==> src/rtl/serial_adder.sv <==
// serial_adder: multi-cycle adder/subtractor that processes DIGIT bits per
// clock through one DIGIT-wide full-adder slice and a carry register.
//
// Ports:
//   clk    rising-edge clock
//   rst_n  asynchronous active-low reset
//   start  request strobe; accepted only when busy=0
//   a, b   WIDTH-bit operands, latched on an accepted start
//   cin    carry-in (sub=0) or borrow-in (sub=1), latched on start
//   sub    0: a+b+cin, 1: a-b-cin, latched on start
//   busy   high while an operation is in progress (STEPS cycles)
//   done   one-cycle pulse when s/cout/ovf are updated
//   s      result modulo 2^WIDTH
//   cout   carry-out (sub=0) or NOT borrow-out (sub=1)
//   ovf    two's-complement signed overflow
module serial_adder #(
  parameter int unsigned WIDTH = 8,
  parameter int unsigned DIGIT = 1
) (
  input  logic             clk,
  input  logic             rst_n,
  input  logic             start,
  input  logic [WIDTH-1:0] a,
  input  logic [WIDTH-1:0] b,
  input  logic             cin,
  input  logic             sub,
  output logic             busy,
  output logic             done,
  output logic [WIDTH-1:0] s,
  output logic             cout,
  output logic             ovf
);

  localparam int unsigned STEPS = WIDTH / DIGIT;
  localparam int unsigned CW    = (STEPS > 1) ? $clog2(STEPS) : 1;
  localparam int unsigned DW    = DIGIT + 1;

  // Reject parameter sets the digit-serial datapath cannot represent.
  if (WIDTH == 0 || DIGIT == 0 || (WIDTH % DIGIT) != 0) begin : g_bad_params
    $fatal(1, "serial_adder: WIDTH must be a nonzero integer multiple of DIGIT");
  end

  typedef enum logic {
    IDLE = 1'b0,
    RUN  = 1'b1
  } state_t;

  state_t           state;
  logic [WIDTH-1:0] a_reg;
  logic [WIDTH-1:0] b_reg;
  logic [WIDTH-1:0] res_sr;
  logic             carry;
  logic [CW-1:0]    cnt;

  logic [DIGIT:0]   slice_full;
  logic [DIGIT-1:0] slice_sum;
  logic             slice_cout;
  logic             msb_cin;
  logic [WIDTH-1:0] res_nxt;
  logic             last_step;

  // DIGIT-wide full-adder slice on the low digit of the operand registers.
  always_comb begin
    slice_full = DW'(a_reg[DIGIT-1:0]) + DW'(b_reg[DIGIT-1:0]) + DW'(carry);
    slice_sum  = slice_full[DIGIT-1:0];
    slice_cout = slice_full[DIGIT];
    // Carry into the slice MSB, recovered from the sum bit; on the last
    // step this is the carry into the result MSB.
    msb_cin    = slice_sum[DIGIT-1] ^ a_reg[DIGIT-1] ^ b_reg[DIGIT-1];
    // New digit enters at the top; LSB digit ends up at the bottom after STEPS shifts.
    res_nxt    = WIDTH'({slice_sum, res_sr} >> DIGIT);
    last_step  = (cnt == CW'(STEPS - 1));
  end

  // Control, operand shifting and registered result outputs.
  always_ff @(posedge clk or negedge rst_n) begin
    if (!rst_n) begin
      state  <= IDLE;
      a_reg  <= '0;
      b_reg  <= '0;
      res_sr <= '0;
      carry  <= 1'b0;
      cnt    <= '0;
      busy   <= 1'b0;
      done   <= 1'b0;
      s      <= '0;
      cout   <= 1'b0;
      ovf    <= 1'b0;
    end else begin
      done <= 1'b0;
      case (state)
        IDLE: begin
          if (start) begin
            a_reg <= a;
            // Subtraction as a + ~b + ~cin.
            b_reg <= sub ? ~b : b;
            carry <= cin ^ sub;
            cnt   <= '0;
            busy  <= 1'b1;
            state <= RUN;
          end
        end
        RUN: begin
          a_reg  <= a_reg >> DIGIT;
          b_reg  <= b_reg >> DIGIT;
          res_sr <= res_nxt;
          carry  <= slice_cout;
          cnt    <= cnt + CW'(1);
          if (last_step) begin
            s     <= res_nxt;
            cout  <= slice_cout;
            ovf   <= msb_cin ^ slice_cout;
            done  <= 1'b1;
            busy  <= 1'b0;
            state <= IDLE;
          end
        end
        default: state <= IDLE;
      endcase
    end
  end

endmodule

==> config.mk <==
export PLATFORM = asap7
export DESIGN_NAME = serial_adder
export DESIGN_NICKNAME = d
export VERILOG_FILES = /design/src/rtl/serial_adder.sv
export SDC_FILE = /design/constraint.sdc
export NUM_CORES = 1
export LEC_CHECK = 0
export ABC_AREA = 1
export BUFFER_PORTS_ARGS = -buffer_cell BUFx2_ASAP7_75t_R
export CAP_MARGIN = 40
export CORE_ASPECT_RATIO = 0.9
export CORE_UTILIZATION = 53
export CORNER = TC
export DETAILED_ROUTE_END_ITERATION = 16
export PLACE_DENSITY_LB_ADDON = 0.2
export SLEW_MARGIN = 20
export SYNTH_ARGS = -nofsm -noshare
export SYNTH_HDL_FRONTEND = slang
export SYNTH_SLANG_ARGS = --single-unit
==> constraint.sdc <==
# times in ps, capacitances in fF
create_clock -name clk -period 220 [get_ports clk]
set_input_delay 22 -clock clk [delete_from_list [all_inputs] [get_ports clk]]
set_output_delay 22 -clock clk [all_outputs]
set_load 0.5 [all_outputs]
# Word-level counts from Yosys, hierarchy flattened

Cells that the tools add are included.

Register bits after elaboration: 41
Logic and storage cells: 42
Bits of input ports: 21
Output and inout port bits: 12

Reduce and logical (&&, ||, !) cells: 2
Add/sub/neg operators: 3
Multiplexer cells: 17
Eq/ne operators: 3
Bitwise gates (word level): 6

Operators by type and width:

| kind                  | number |
|---|---|
| $pmux W8 S2           | 2 |
| $mux W8               | 3 |
| $not A8 Y8            | 1 |
| $mux W1               | 7 |
| $pmux W1 S2           | 3 |
| $pmux W3 S2           | 1 |
| $reduce_and A2 Y1     | 2 |
| $xor A1 B1 Y1         | 4 |
| $add A3 B1 Y3 const B | 1 |
| $eq A3 B3 Y1 const B  | 1 |
| $mux W3               | 1 |
| $add A1 B1 Y2         | 1 |
| $add A2 B1 Y2         | 1 |
| $ne A2 B1 Y1 const B  | 1 |
| $ne A2 B2 Y1 const B  | 1 |
| $not A1 Y1            | 1 |

# Depth between registers and ports, before layout

Gate-level depths: netlist (run 1).

Depth in word-level cells: 5
Depth in mapped cells: 6
Depth with buffers taken out: 5

# Worst setup path after synthesis (run 1)

Ideal clock, no wire load.

Path type: flip-flop to flip-flop
Start point: register carry
End point: register s[7]
Required time: 197.9 ps
Buffers on the path: 0
Cell stages (with the launch flop): 6
Library setup time: 22.1 ps
Setup slack: 10.5 ps
Clock period less this slack: 209.5 ps
Arrival time: 187.4 ps
Cells stage by stage: DFFASRHQNx1 > INVx1 > FAx1 > INVx1 > NAND3x1 > NAND2x1

Longest elaborated chain between the ends: 1

Ends and longest elaborated chain:

| element                | RTL line | RTL |
|---|---|---|
| start, declared        | 52       | `logic carry;` |
| start signal, assigned | 97       | `carry <= cin ^ sub;` |
| start signal, assigned | 107      | `carry <= slice_cout;` |
| $add A2 B1 Y2          | 64       | `slice_full = DW'(a_reg[DIGIT-1:0]) + DW'(b_reg[DIGIT-1:0]) + DW'(carry);` |
| end signal, assigned   | 110      | `s <= res_nxt;` |
| end, declared          | 29       | `output logic [WIDTH-1:0] s,` |

No other way between the ends.
A chain may end at the register's enable or synchronous reset.

# Worst setup path after layout (run 1)

Start point: register carry
End point: register res_sr[7]

Longest elaborated chain between the ends: 1

Ends and longest elaborated chain:

| element              | RTL line | RTL |
|---|---|---|
| $add A2 B1 Y2        | 64       |  |
| end signal, assigned | 106      | `res_sr <= res_nxt;` |
| end, declared        | 51       | `logic [WIDTH-1:0] res_sr;` |

No other way between the ends.

==> results of run 1 <==
metal layers:
layer  track usage, %  vias up
M1                  -      806
M7                  0        -
M5               2.43        0
M6                  0        0
M3               14.0       70
M2               13.2     1083
M4               2.71       18
synthesized netlist by cell type:
master and n:
AND2x4 1, AO21x1 7, AO22x1 1, AO22x2 2, AOI22x1 8, BUFx2 4
BUFx3 4, BUFx4f 1, BUFx6f 3, DFFASRHQNx1 40, FAx1 1, INVx1 41
INVx3 1, NAND2x1 42, NAND2x2 8, NAND3x1 17, NOR2x1 10, NOR2x2 1
NOR3x2 1, OA21x2 1, OAI21x1 12, TIEHIx1 1, XOR2x2 12
power groups by stage:
stage / sequential [mW] / combinational [mW] / clock, mW
2_1_floorplan: 0.358 / 0.456 / 0
3_3_place_gp: 0.365 / 0.525 / 0
3_5_place_dp: 0.367 / 0.529 / 0
4_1_cts: 0.360 / 0.539 / 0.120
5_1_grt: 0.366 / 0.583 / 0.125
6_report: 0.360 / 0.551 / 0.118
per-stage QoR:
step | power, mW | setup TNS, ps | std cells | hold slack [ps] | area [µm²]
finish | 1.03 | 0 | 368 | 2.92 | 40.7
CTS | 1.02 | 0 | 360 | 0.0782 | 40.0
floorplan | 0.814 | 0 | 258 | 0.837 | 34.8
global placement | 0.889 | 0 | 341 | 47.1 | 38.4
detailed placement | 0.896 | 0 | 341 | 47.0 | 38.4
global route | 1.07 | -11.8 | 368 | 0.0316 | 40.7
worst min-delay path: stages:
cell	delay, ps
BUFx2	15
BUFx2	17
NAND2x1	13
NAND3x1	11
final cells by class:
cell class,instances,area (µm²)
Multi-Input combinational cell,124,14.9
Clock buffer,7,0.642
Tie cell,40,1.75
Tap cell,54,1.57
Fill cell,336,19.5
Clock inverter,1,0.0729
Timing Repair Buffer,60,4.77
Inverter,42,1.91
Sequential cell,40,15.2
worst min path at each step:
| stage | startpoint | end | slack [ps] | depth (start not counted) |
|---|---|---|---|---|
| 2_1_floorplan | rst_n | a_reg[0]$_DFFE_PN0P_ | 0.8 | 0 |
| 3_3_place_gp | a[7] | a_reg[7]$_DFFE_PN0P_ | 47 | 2 |
| 3_5_place_dp | a[7] | a_reg[7]$_DFFE_PN0P_ | 47 | 2 |
| 4_1_cts | a[5] | a_reg[5]$_DFFE_PN0P_ | 0.08 | 4 |
| 5_1_grt | a[2] | a_reg[2]$_DFFE_PN0P_ | 0.03 | 4 |
| 6_report | a[1] | a_reg[1]$_DFFE_PN0P_ | 3 | 4 |
cells by family (layout without fill, tap and decap cells):
| kind of cell | count (synthesis) | count (layout) | share of synthesized area (%) |
|---|---|---|---|
| other | 1 | 40 | 0.132 |
| and+or+nand+nor | 80 | 80 | 27.2 |
| xor gates and xnor gates | 12 | 12 | 5.81 |
| AOI/OAI and AO/OA | 31 | 31 | 11.2 |
| buffers and inverters | 54 | 110 | 9.24 |
| adders and majority gates | 1 | 1 | 0.616 |
| DFF | 40 | 40 | 45.8 |
timing repair:
| action | 4_1_cts | 5_1_grt |
|---|---|---|
| setup endpoints to repair | 1 | 4 |
| endpoints found under the hold margin | 42 | 4 |
| gates resized for setup | 1 | 3 |
| setup buffers | 1 | 4 |
| pin swaps | 1 | 2 |
| hold buffers | 10 | 4 |
==> impl_metrics.py, run 1 <==
metrics = {
    "status": {
        "status": "complete, no violations",
    },
    "route": {
        "ant_nets": 0,
        "wl_per_cell_um": 1.33,
        "drt-total-wl_um": 489,
        "route.m4.wl_um": 38,
        "dr_wl_m3_um": 255,
        "top_layer": "M5",
        "first_iter_violations": 36,
        "dr.pass1.iters": 2,
        "drt-m2-wl_um": 179,
        "num_vias": 1977,
        "drc": 0,
        "vias_per_cell": 5.37,
    },
    "worst_setup_path": {
        "critical_path_class": "reg2reg",
        "worst-path-stages": 5,
        "cpMaxStageDelayCell": "DFFASRHQNx1",
        "timing.rr.start": "carry$_DFFE_PN0P_",
        "endpoint": "res_sr[7]$_DFFE_PN0P_",
        "setup.reg_to_reg.worst_slack_ps": 5,
        "cp.arrival_ps": 252,
        "rr_worst_depth": 5,
        "crit_chain": "INVx2, FAx1, BUFx3, NOR2x1, AO21x1",
        "slowest_delay_ps": 72,
        "worstPathRequired_ps": 257,
        "end_kind": "register",
        "cp_max_fo": 2,
        "startpoint": "carry$_DFFE_PN0P_",
        "cp-start-kind": "register",
        "cp_top_family": "flip-flops",
        "worst_r2r_endpoint": "res_sr[7]$_DFFE_PN0P_",
        "path_buf_inv": 2,
    },
    "placement": {
        "place_ws_ps": 2.45,
        "dp_hpwl_um": 358,
        "port_buffers": 32,
        "gp_congestion": 0.521,
    },
    "power": {
        "p_clk_share_pct": 11.5,
        "seqPwrFrac_pct": 35.0,
        "p_sw_uw": 432,
        "p_comb_share_pct": 53.5,
        "cellPowerDensity_nw_per_um2": 25300,
        "peakVddDrop_mv": 7.09,
        "p_leak_nw": 26.6,
        "intPower_uw": 598,
        "p_sw_share_pct": 41.9,
    },
    "yosys": {
        "synth_top_area_share_pct": 45.8,
        "avgSynthCellArea_um2": 0.151,
        "synth_cell_types": 23,
        "yosys.area.top_type": "DFFASRHQNx1",
        "synth-seq-cells": 40,
        "synthCells": 219,
        "yosysSeqAreaShare_pct": 45.8,
        "yosysWarnings": 1,
        "synth_area_um2": 33.1,
        "synth_top_cells_by_area": "DFFASRHQNx1 46%, NAND2x1 11%, NAND3x1 8.2%",
    },
    "sta": {
        "post-route-period-util_pct": 97.9,
        "worst_slew_pin_slew_ps": 179,
        "max_freq_ghz": 4.64,
        "fin_ws_ps": 4.64,
        "skew_ps": 5.75,
        "setup_viol": 0,
        "slew_violations": 0,
        "rsz0062_at_grt": "yes",
        "report.final.hold_viol_count": 0,
        "slew_headroom_pct": 44.1,
        "min_period_ps": 215,
    },
    "floorplan": {
        "dieWidth_um": 10.3,
        "dieArea_um2": 98.2,
        "start_util_pct": 55.0,
        "core-area_um2": 60.2,
        "rows": 27,
        "die_h_um": 9.50,
        "num_io_pins": 33,
    },
    "final_layout": {
        "layout-drive-gt1-share_pct": 31.2,
        "post-route-util_pct": 67.6,
        "areaGrowthSynthToFinish_pct": 23.0,
        "mostFrequentLayoutCells": "52 x BUFx2, 42 x NAND2x1, 40 x DFFASRHQNx1, 40 x TIEHIx1, 38 x INVx1",
        "nets": 335,
        "final_common_cell": "BUFx2",
        "antenna_cells": 0,
    },
    "clock_network": {
        "cts.sinks": 40,
        "clk_path_buf_depth": 2,
        "ctsRootBufferMaster": "BUFx2",
        "cts_buffers": 5,
        "path_clk_slew_ps": 39,
        "clock_latency_ps": 55,
        "tritoncts": "done",
        "cts.htree.levels": 2,
    },
    "flow_run": {
        "maxCapViolations": 0,
    },
    "worst_hold_path": {
        "hp-class": "in2reg",
    },
    "global_routing": {
        "grt_util_all_layers_pct": 6.63,
        "first_global_vias": 1927,
        "overflow": 0,
        "grt_max_degree": 41,
        "grt_pass1_wl_um": 831,
    },
}
Power figures use the tool's default switching activity.
==> inputs of run 2 (changes only) <==
ABC_AREA = default   (was 1)
CORE_ASPECT_RATIO = 1.1   (was 0.9)
==> run 2 against run 1 <==
Die area down 10%. Largest power group is now registers. Highest routed layer unchanged. Largest cell class unchanged. Combinational power down 27%. Critical endpoint unchanged. Critical path type unchanged. Worst hold slack improved by 1.9 ps. Clock-buffer cell count grew 1.
==> impl_metrics.py, run 2 <==
metrics = {
    "floorplan": {
        "rows": 28,
        "num_io_pins": 33,
        "dieWidth_um": 9.05,
        "start_util_pct": 54.6,
        "die_h_um": 9.76,
        "dieArea_um2": 88.3,
        "core-area_um2": 53.1,
    },
    "sta": {
        "post-route-period-util_pct": 96.5,
        "skew_ps": 4.33,
        "slew_violations": 0,
        "setup_viol": 0,
        "slew_headroom_pct": 46.2,
        "min_period_ps": 212,
        "worst_slew_pin_slew_ps": 172,
        "fin_setup_tns_ps": 0,
        "max_freq_ghz": 4.71,
        "report.final.hold_viol_count": 0,
        "whs_ps": 4.82,
    },
    "route": {
        "num_vias": 1820,
        "drt-total-wl_um": 419,
        "ant_nets": 0,
        "drc": 0,
        "wl_per_cell_um": 1.29,
        "dr.pass1.iters": 3,
        "vias_per_cell": 5.62,
        "first_iter_violations": 20,
    },
    "final_layout": {
        "final_common_cell": "BUFx2",
        "nets": 289,
        "post-route-util_pct": 66.9,
        "layout-drive-gt1-share_pct": 39.9,
        "mostFrequentLayoutCells": "41 x BUFx2, 40 x DFFASRHQNx1, 40 x TIEHIx1",
        "final_cells": 324,
        "antenna_cells": 0,
        "areaGrowthSynthToFinish_pct": 22.5,
    },
    "worst_hold_path": {
        "min_to": "a_reg[0]$_DFFE_PN0P_",
        "hold_depth": 4,
        "holdCritStartpoint": "a[0]",
        "hp-class": "in2reg",
    },
    "yosys": {
        "ys.flop_type": "DFFASRHQNx1",
        "synth_area_um2": 29.0,
        "synth_top_area_share_pct": 52.3,
        "synth.most_common_cell": "DFFASRHQNx1",
        "yosysWarnings": 1,
        "synth_cell_types": 26,
        "avgSynthCellArea_um2": 0.155,
        "synth-compound-area-share_pct": 21.5,
        "yosys-top-cells-count": "40 x DFFASRHQNx1, 30 x INVx1, 20 x NAND2x1, 18 x OA21x2, 11 x AOI21x1",
        "yosys.area.top_type": "DFFASRHQNx1",
        "synthCells": 187,
        "synth_comb_area_leader": "compound AO/OA/AOI/OAI gates",
        "synth_fa_ha_area_share_pct": 0.704,
        "synth_top_cells_by_area": "DFFASRHQNx1 52%, OA21x2 6.3%, NAND2x1 6.0%",
        "synth-seq-cells": 40,
        "yosysSeqAreaShare_pct": 52.3,
        "yosys.area_share.simple_pct": 11.8,
        "synthXorXnorAreaFrac_pct": 5.53,
        "async_flop_share_pct": 100,
    },
    "clock_network": {
        "ctsRootBufferMaster": "BUFx2",
        "path_clk_slew_ps": 34,
        "tritoncts": "done",
        "cts.sinks": 40,
        "cts.htree.levels": 2,
        "clk_path_buf_depth": 2,
        "cts_resized": 0,
        "cts_buffers": 5,
        "clock_latency_ps": 52,
    },
    "global_routing": {
        "grt_max_degree": 41,
        "first_global_vias": 1725,
        "overflow": 0,
        "grt_util_all_layers_pct": 6.40,
        "grt_pass1_wl_um": 741,
    },
    "worst_setup_path": {
        "rr_worst_depth": 5,
        "worstPathRequired_ps": 256,
        "end_kind": "register",
        "cp-start-kind": "register",
        "setup.reg_to_reg.worst_slack_ps": 8,
        "cp_max_fo": 2,
        "cp.arrival_ps": 248,
        "critical_path_class": "reg2reg",
        "timing.rr.start": "carry$_DFFE_PN0P_",
        "worst_r2r_endpoint": "res_sr[7]$_DFFE_PN0P_",
    },
    "power": {
        "cellPowerDensity_nw_per_um2": 26000,
        "peakVddDrop_mv": 5.30,
        "p_leak_nw": 22.6,
    },
    "status": {
        "status": "complete, no violations",
    },
    "placement": {
        "place_inst": 312,
        "port_buffers": 32,
        "gp_congestion": 0.500,
        "dp_hpwl_um": 305,
    },
    "flow_run": {
        "maxCapViolations": 0,
    },
}
[run 2: changes by cell type in the layout (fill, tap and decap cells not counted), sizes merged, moves of 9 or more]
cell | previous run | this run
BUF | 67 | 53
OA211 | 0 | 9
NOR2 | 11 | 1
OA21 | 1 | 18
INV | 43 | 31
NAND3 | 17 | 0
NAND2 | 50 | 20
AOI21 | 0 | 11
OAI21 | 12 | 0
XOR2 | 12 | 2
[run 2: logic make-up after synthesis]
family / after synthesis
compound gates: 54
xor+xnor: 10
fa+ha+maj: 1
buf+inv: 42
flops: 40
other cells: 1
simple gates: 39
[run 2: final cells by class]
cell class / count / area [µm²]
Fill cell: 294 / 17.6
Multi-Input combinational cell: 104 / 11.5
Inverter: 31 / 1.37
Clock buffer: 8 / 0.685
Timing Repair Buffer: 45 / 3.44
Sequential cell: 40 / 15.2
Tie cell: 40 / 1.75
Tap cell: 56 / 1.63
[run 2: critical path, stage by stage, from the launching register on]
cell	delay, ps
DFFASRHQNx1	65
INVx1	19
FAx1	52
BUFx3	25
NAND2x1	10
OA21x2	23
[run 2: worst max path at each step]
stage	startpoint	to	slack (ps)	cells after the start
2_1_floorplan	carry$_DFFE_PN0P_	res_sr[7]$_DFFE_PN0P_	14	4
3_3_place_gp	carry$_DFFE_PN0P_	s[7]$_DFFE_PN0P_	13	4
3_5_place_dp	carry$_DFFE_PN0P_	s[7]$_DFFE_PN0P_	7	4
4_1_cts	carry$_DFFE_PN0P_	res_sr[7]$_DFFE_PN0P_	4	4
5_1_grt	carry$_DFFE_PN0P_	res_sr[7]$_DFFE_PN0P_	-3	5
6_report	carry$_DFFE_PN0P_	res_sr[7]$_DFFE_PN0P_	8	5
[run 2: timing repair]
action | 4_1_cts | 5_1_grt
setup buffers | 0 | 2
hold buffers | 2 | 0
setup endpoints to repair | 0 | 3
hold endpoints to repair | 2 | 0
[run 2: per-stage QoR]
step | instance area, µm² | total power [mW] | setup slack [ps]
finish | 35.5 | 0.922 | 7.79
detailed placement | 34.5 | 0.804 | 7.35
floorplan | 30.7 | 0.720 | 13.6
global placement | 34.5 | 0.799 | 13.4
CTS | 35.3 | 0.912 | 3.88
global route | 35.5 | 0.958 | -3.06
[run 2: per-layer routing]
metal	wire, µm	up-vias	GRT usage, %
M1	-	715	-
M6	0	0	0
M4	38	16	2.90
M2	164	1002	14.9
M3	202	87	11.8
M5	14	0	2.22
M7	0	-	0
[run 2: power breakdown]
group	switching (mW)	internal, mW	total (mW)
Clock	0.0646	0.0472	0.112
Sequential	0.0560	0.353	0.409
Combinational	0.178	0.223	0.401
Total	0.299	0.623	0.922
==> inputs of run 3 (changes only) <==
CORE_ASPECT_RATIO = 0.6   (was 1.1)
==> run 3 against run 2 <==
Power up 0.94%. Critical endpoint is now s[7]$_DFFE_PN0P_. Combinational power up 1%. Sequential cell count unchanged. Largest cell class unchanged. Core utilization up 2.0 points.
==> impl_metrics.py, run 3 (synthesized netlist as in run 2, its figures left out) <==
metrics = {
    "status": {
        "status": "complete, no violations",
    },
    "worst_setup_path": {
        "startpoint": "carry$_DFFE_PN0P_",
        "cpMaxStageDelayCell": "DFFASRHQNx1",
        "slowest_delay_ps": 71,
        "cp_max_fo": 2,
        "critical_path_class": "reg2reg",
        "crit_chain": "INVx2, FAx1, BUFx3, AOI21x1",
        "end_kind": "register",
        "worstPathRequired_ps": 255,
        "cp.arrival_ps": 246,
        "cp-start-kind": "register",
        "timing.rr.start": "carry$_DFFE_PN0P_",
    },
    "sta": {
        "skew_ps": 5.05,
        "report.final.hold_viol_count": 0,
        "slew_headroom_pct": 44.6,
        "min_period_ps": 212,
        "setup_viol": 0,
        "fin_setup_tns_ps": 0,
        "worst_slew_pin_slew_ps": 177,
        "rsz0062_at_grt": "no",
        "slew_violations": 0,
        "max_freq_ghz": 4.72,
        "post-route-period-util_pct": 96.3,
    },
    "clock_network": {
        "tritoncts": "done",
        "cts.sinks": 40,
        "cts.htree.levels": 2,
        "clk_path_buf_depth": 2,
        "cts_buffers": 5,
        "clock_latency_ps": 53,
        "ctsRootBufferMaster": "BUFx2",
        "path_clk_slew_ps": 36,
    },
    "global_routing": {
        "overflow": 0,
        "grt_pass1_wl_um": 780,
        "grt_util_all_layers_pct": 6.75,
        "grt_max_degree": 41,
        "first_global_vias": 1793,
    },
    "floorplan": {
        "dieWidth_um": 11.5,
        "core-area_um2": 51.3,
        "dieArea_um2": 89.2,
        "rows": 20,
        "num_io_pins": 33,
        "die_h_um": 7.73,
        "start_util_pct": 56.5,
    },
    "final_layout": {
        "areaGrowthSynthToFinish_pct": 21.9,
        "final_common_cell": "BUFx2",
        "fill_cells": 272,
        "antenna_cells": 0,
        "mostFrequentLayoutCells": "42 x BUFx2, 40 x DFFASRHQNx1, 40 x TIEHIx1",
        "layout-drive-gt1-share_pct": 41.1,
        "nets": 291,
    },
    "power": {
        "intPower_uw": 622,
        "seqPwrFrac_pct": 43.9,
        "p_comb_share_pct": 43.7,
        "p_clk_share_pct": 12.4,
        "total_power_uw": 930,
        "p_leak_nw": 23.1,
        "cellPowerDensity_nw_per_um2": 26300,
        "p_sw_uw": 309,
        "p_sw_share_pct": 33.2,
        "peakVddDrop_mv": 9.88,
    },
    "route": {
        "wl_per_cell_um": 1.52,
        "first_iter_violations": 62,
        "num_vias": 1895,
        "dr_wl_m3_um": 214,
        "dr.pass1.iters": 3,
        "vias_per_cell": 6.11,
        "drt-m2-wl_um": 184,
        "route.m4.wl_um": 55,
        "ant_nets": 0,
        "drt-total-wl_um": 470,
        "drc": 0,
    },
    "flow_run": {
        "maxCapViolations": 0,
    },
    "placement": {
        "dp_hpwl_um": 347,
        "port_buffers": 32,
        "gp_congestion": 0.502,
    },
    "worst_hold_path": {
        "hp-class": "in2reg",
        "holdCritStartpoint": "a[1]",
    },
}
-- run 3: cell types whose count changed in the layout (fill, tap and decap cells not counted), sizes merged --
cell,before,now
BUF,53,55
-- run 3: critical path, delay by kind of cell, from the launching register on --
| kind | cells | cell delay, ps |
|---|---|---|
| buffers and inverters | 2 | 48 |
| adders and majority gates | 1 | 62 |
| DFF | 1 | 71 |
| AOI/OAI and AO/OA | 1 | 11 |
-- run 3: path summary, 6_finish.rpt --
check / cells past startpoint / slack, ps / endpoint
worst max-delay path: 4 / 8 / s[7]$_DFFE_PN0P_
worst min-delay path: 4 / 4 / a_reg[1]$_DFFE_PN0P_
worst max register to register: 4 / 8 / s[7]$_DFFE_PN0P_
worst min register to register: 1 / 50 / a_reg[4]$_DFFE_PN0P_
max in group asynchronous: 2 / 170 / res_sr[2]$_DFFE_PN0P_
min in group asynchronous: 2 / 9 / s[5]$_DFFE_PN0P_
-- run 3: repair_timing --
item	in CTS	in global routing
pin swaps	1	1
gates resized for setup	0	2
endpoints found under the hold margin	17	1
setup endpoints to repair	1	2
hold buffers	2	1
setup buffers	1	1
-- run 3: area by class of cell --
cell class | count | area, µm² | share of cell area (%)
clock buffer | 8 | 0.685 | 1.94
inverter | 31 | 1.40 | 3.96
multi-input combinational | 104 | 11.5 | 32.4
sequential | 40 | 15.2 | 42.9
tap | 40 | 1.17 | 3.30
tie | 40 | 1.75 | 4.95
timing repair buffer | 47 | 3.72 | 10.5
-- run 3: stage by stage --
stage / hold slack [ps] / cell area [µm²] / utilization (%) / setup WS [ps] / instances
final: 3.96 / 35.3 / 68.9 / 8.17 / 310
after global routing: 1.62 / 35.3 / 68.9 / 0.492 / 310
after CTS: 1.24 / 35.2 / 68.5 / 0.546 / 308
after detailed placement: 55.1 / 34.2 / 66.7 / -1.21 / 297
after global placement: 54.9 / 34.2 / 66.7 / 2.93 / 297
after floorplan: 0.837 / 30.7 / - / 13.6 / 226
-- run 3: layer usage --
metal	up-vias	track usage (%)	share of wire (%)
M7	-	0	0
M6	0	0	0
M5	0	1.99	3.2
M4	28	2.94	12
M3	128	11.8	46
M2	1020	16.7	39
M1	719	-	-
-- run 3: power groups by stage --
stage          combinational [mW]  sequential, mW  clock, mW
2_1_floorplan               0.309           0.410          0
3_3_place_gp                0.386           0.414          0
3_5_place_dp                0.391           0.416          0
4_1_cts                     0.404           0.408      0.116
5_1_grt                     0.428           0.413      0.121
6_report                    0.407           0.409      0.115
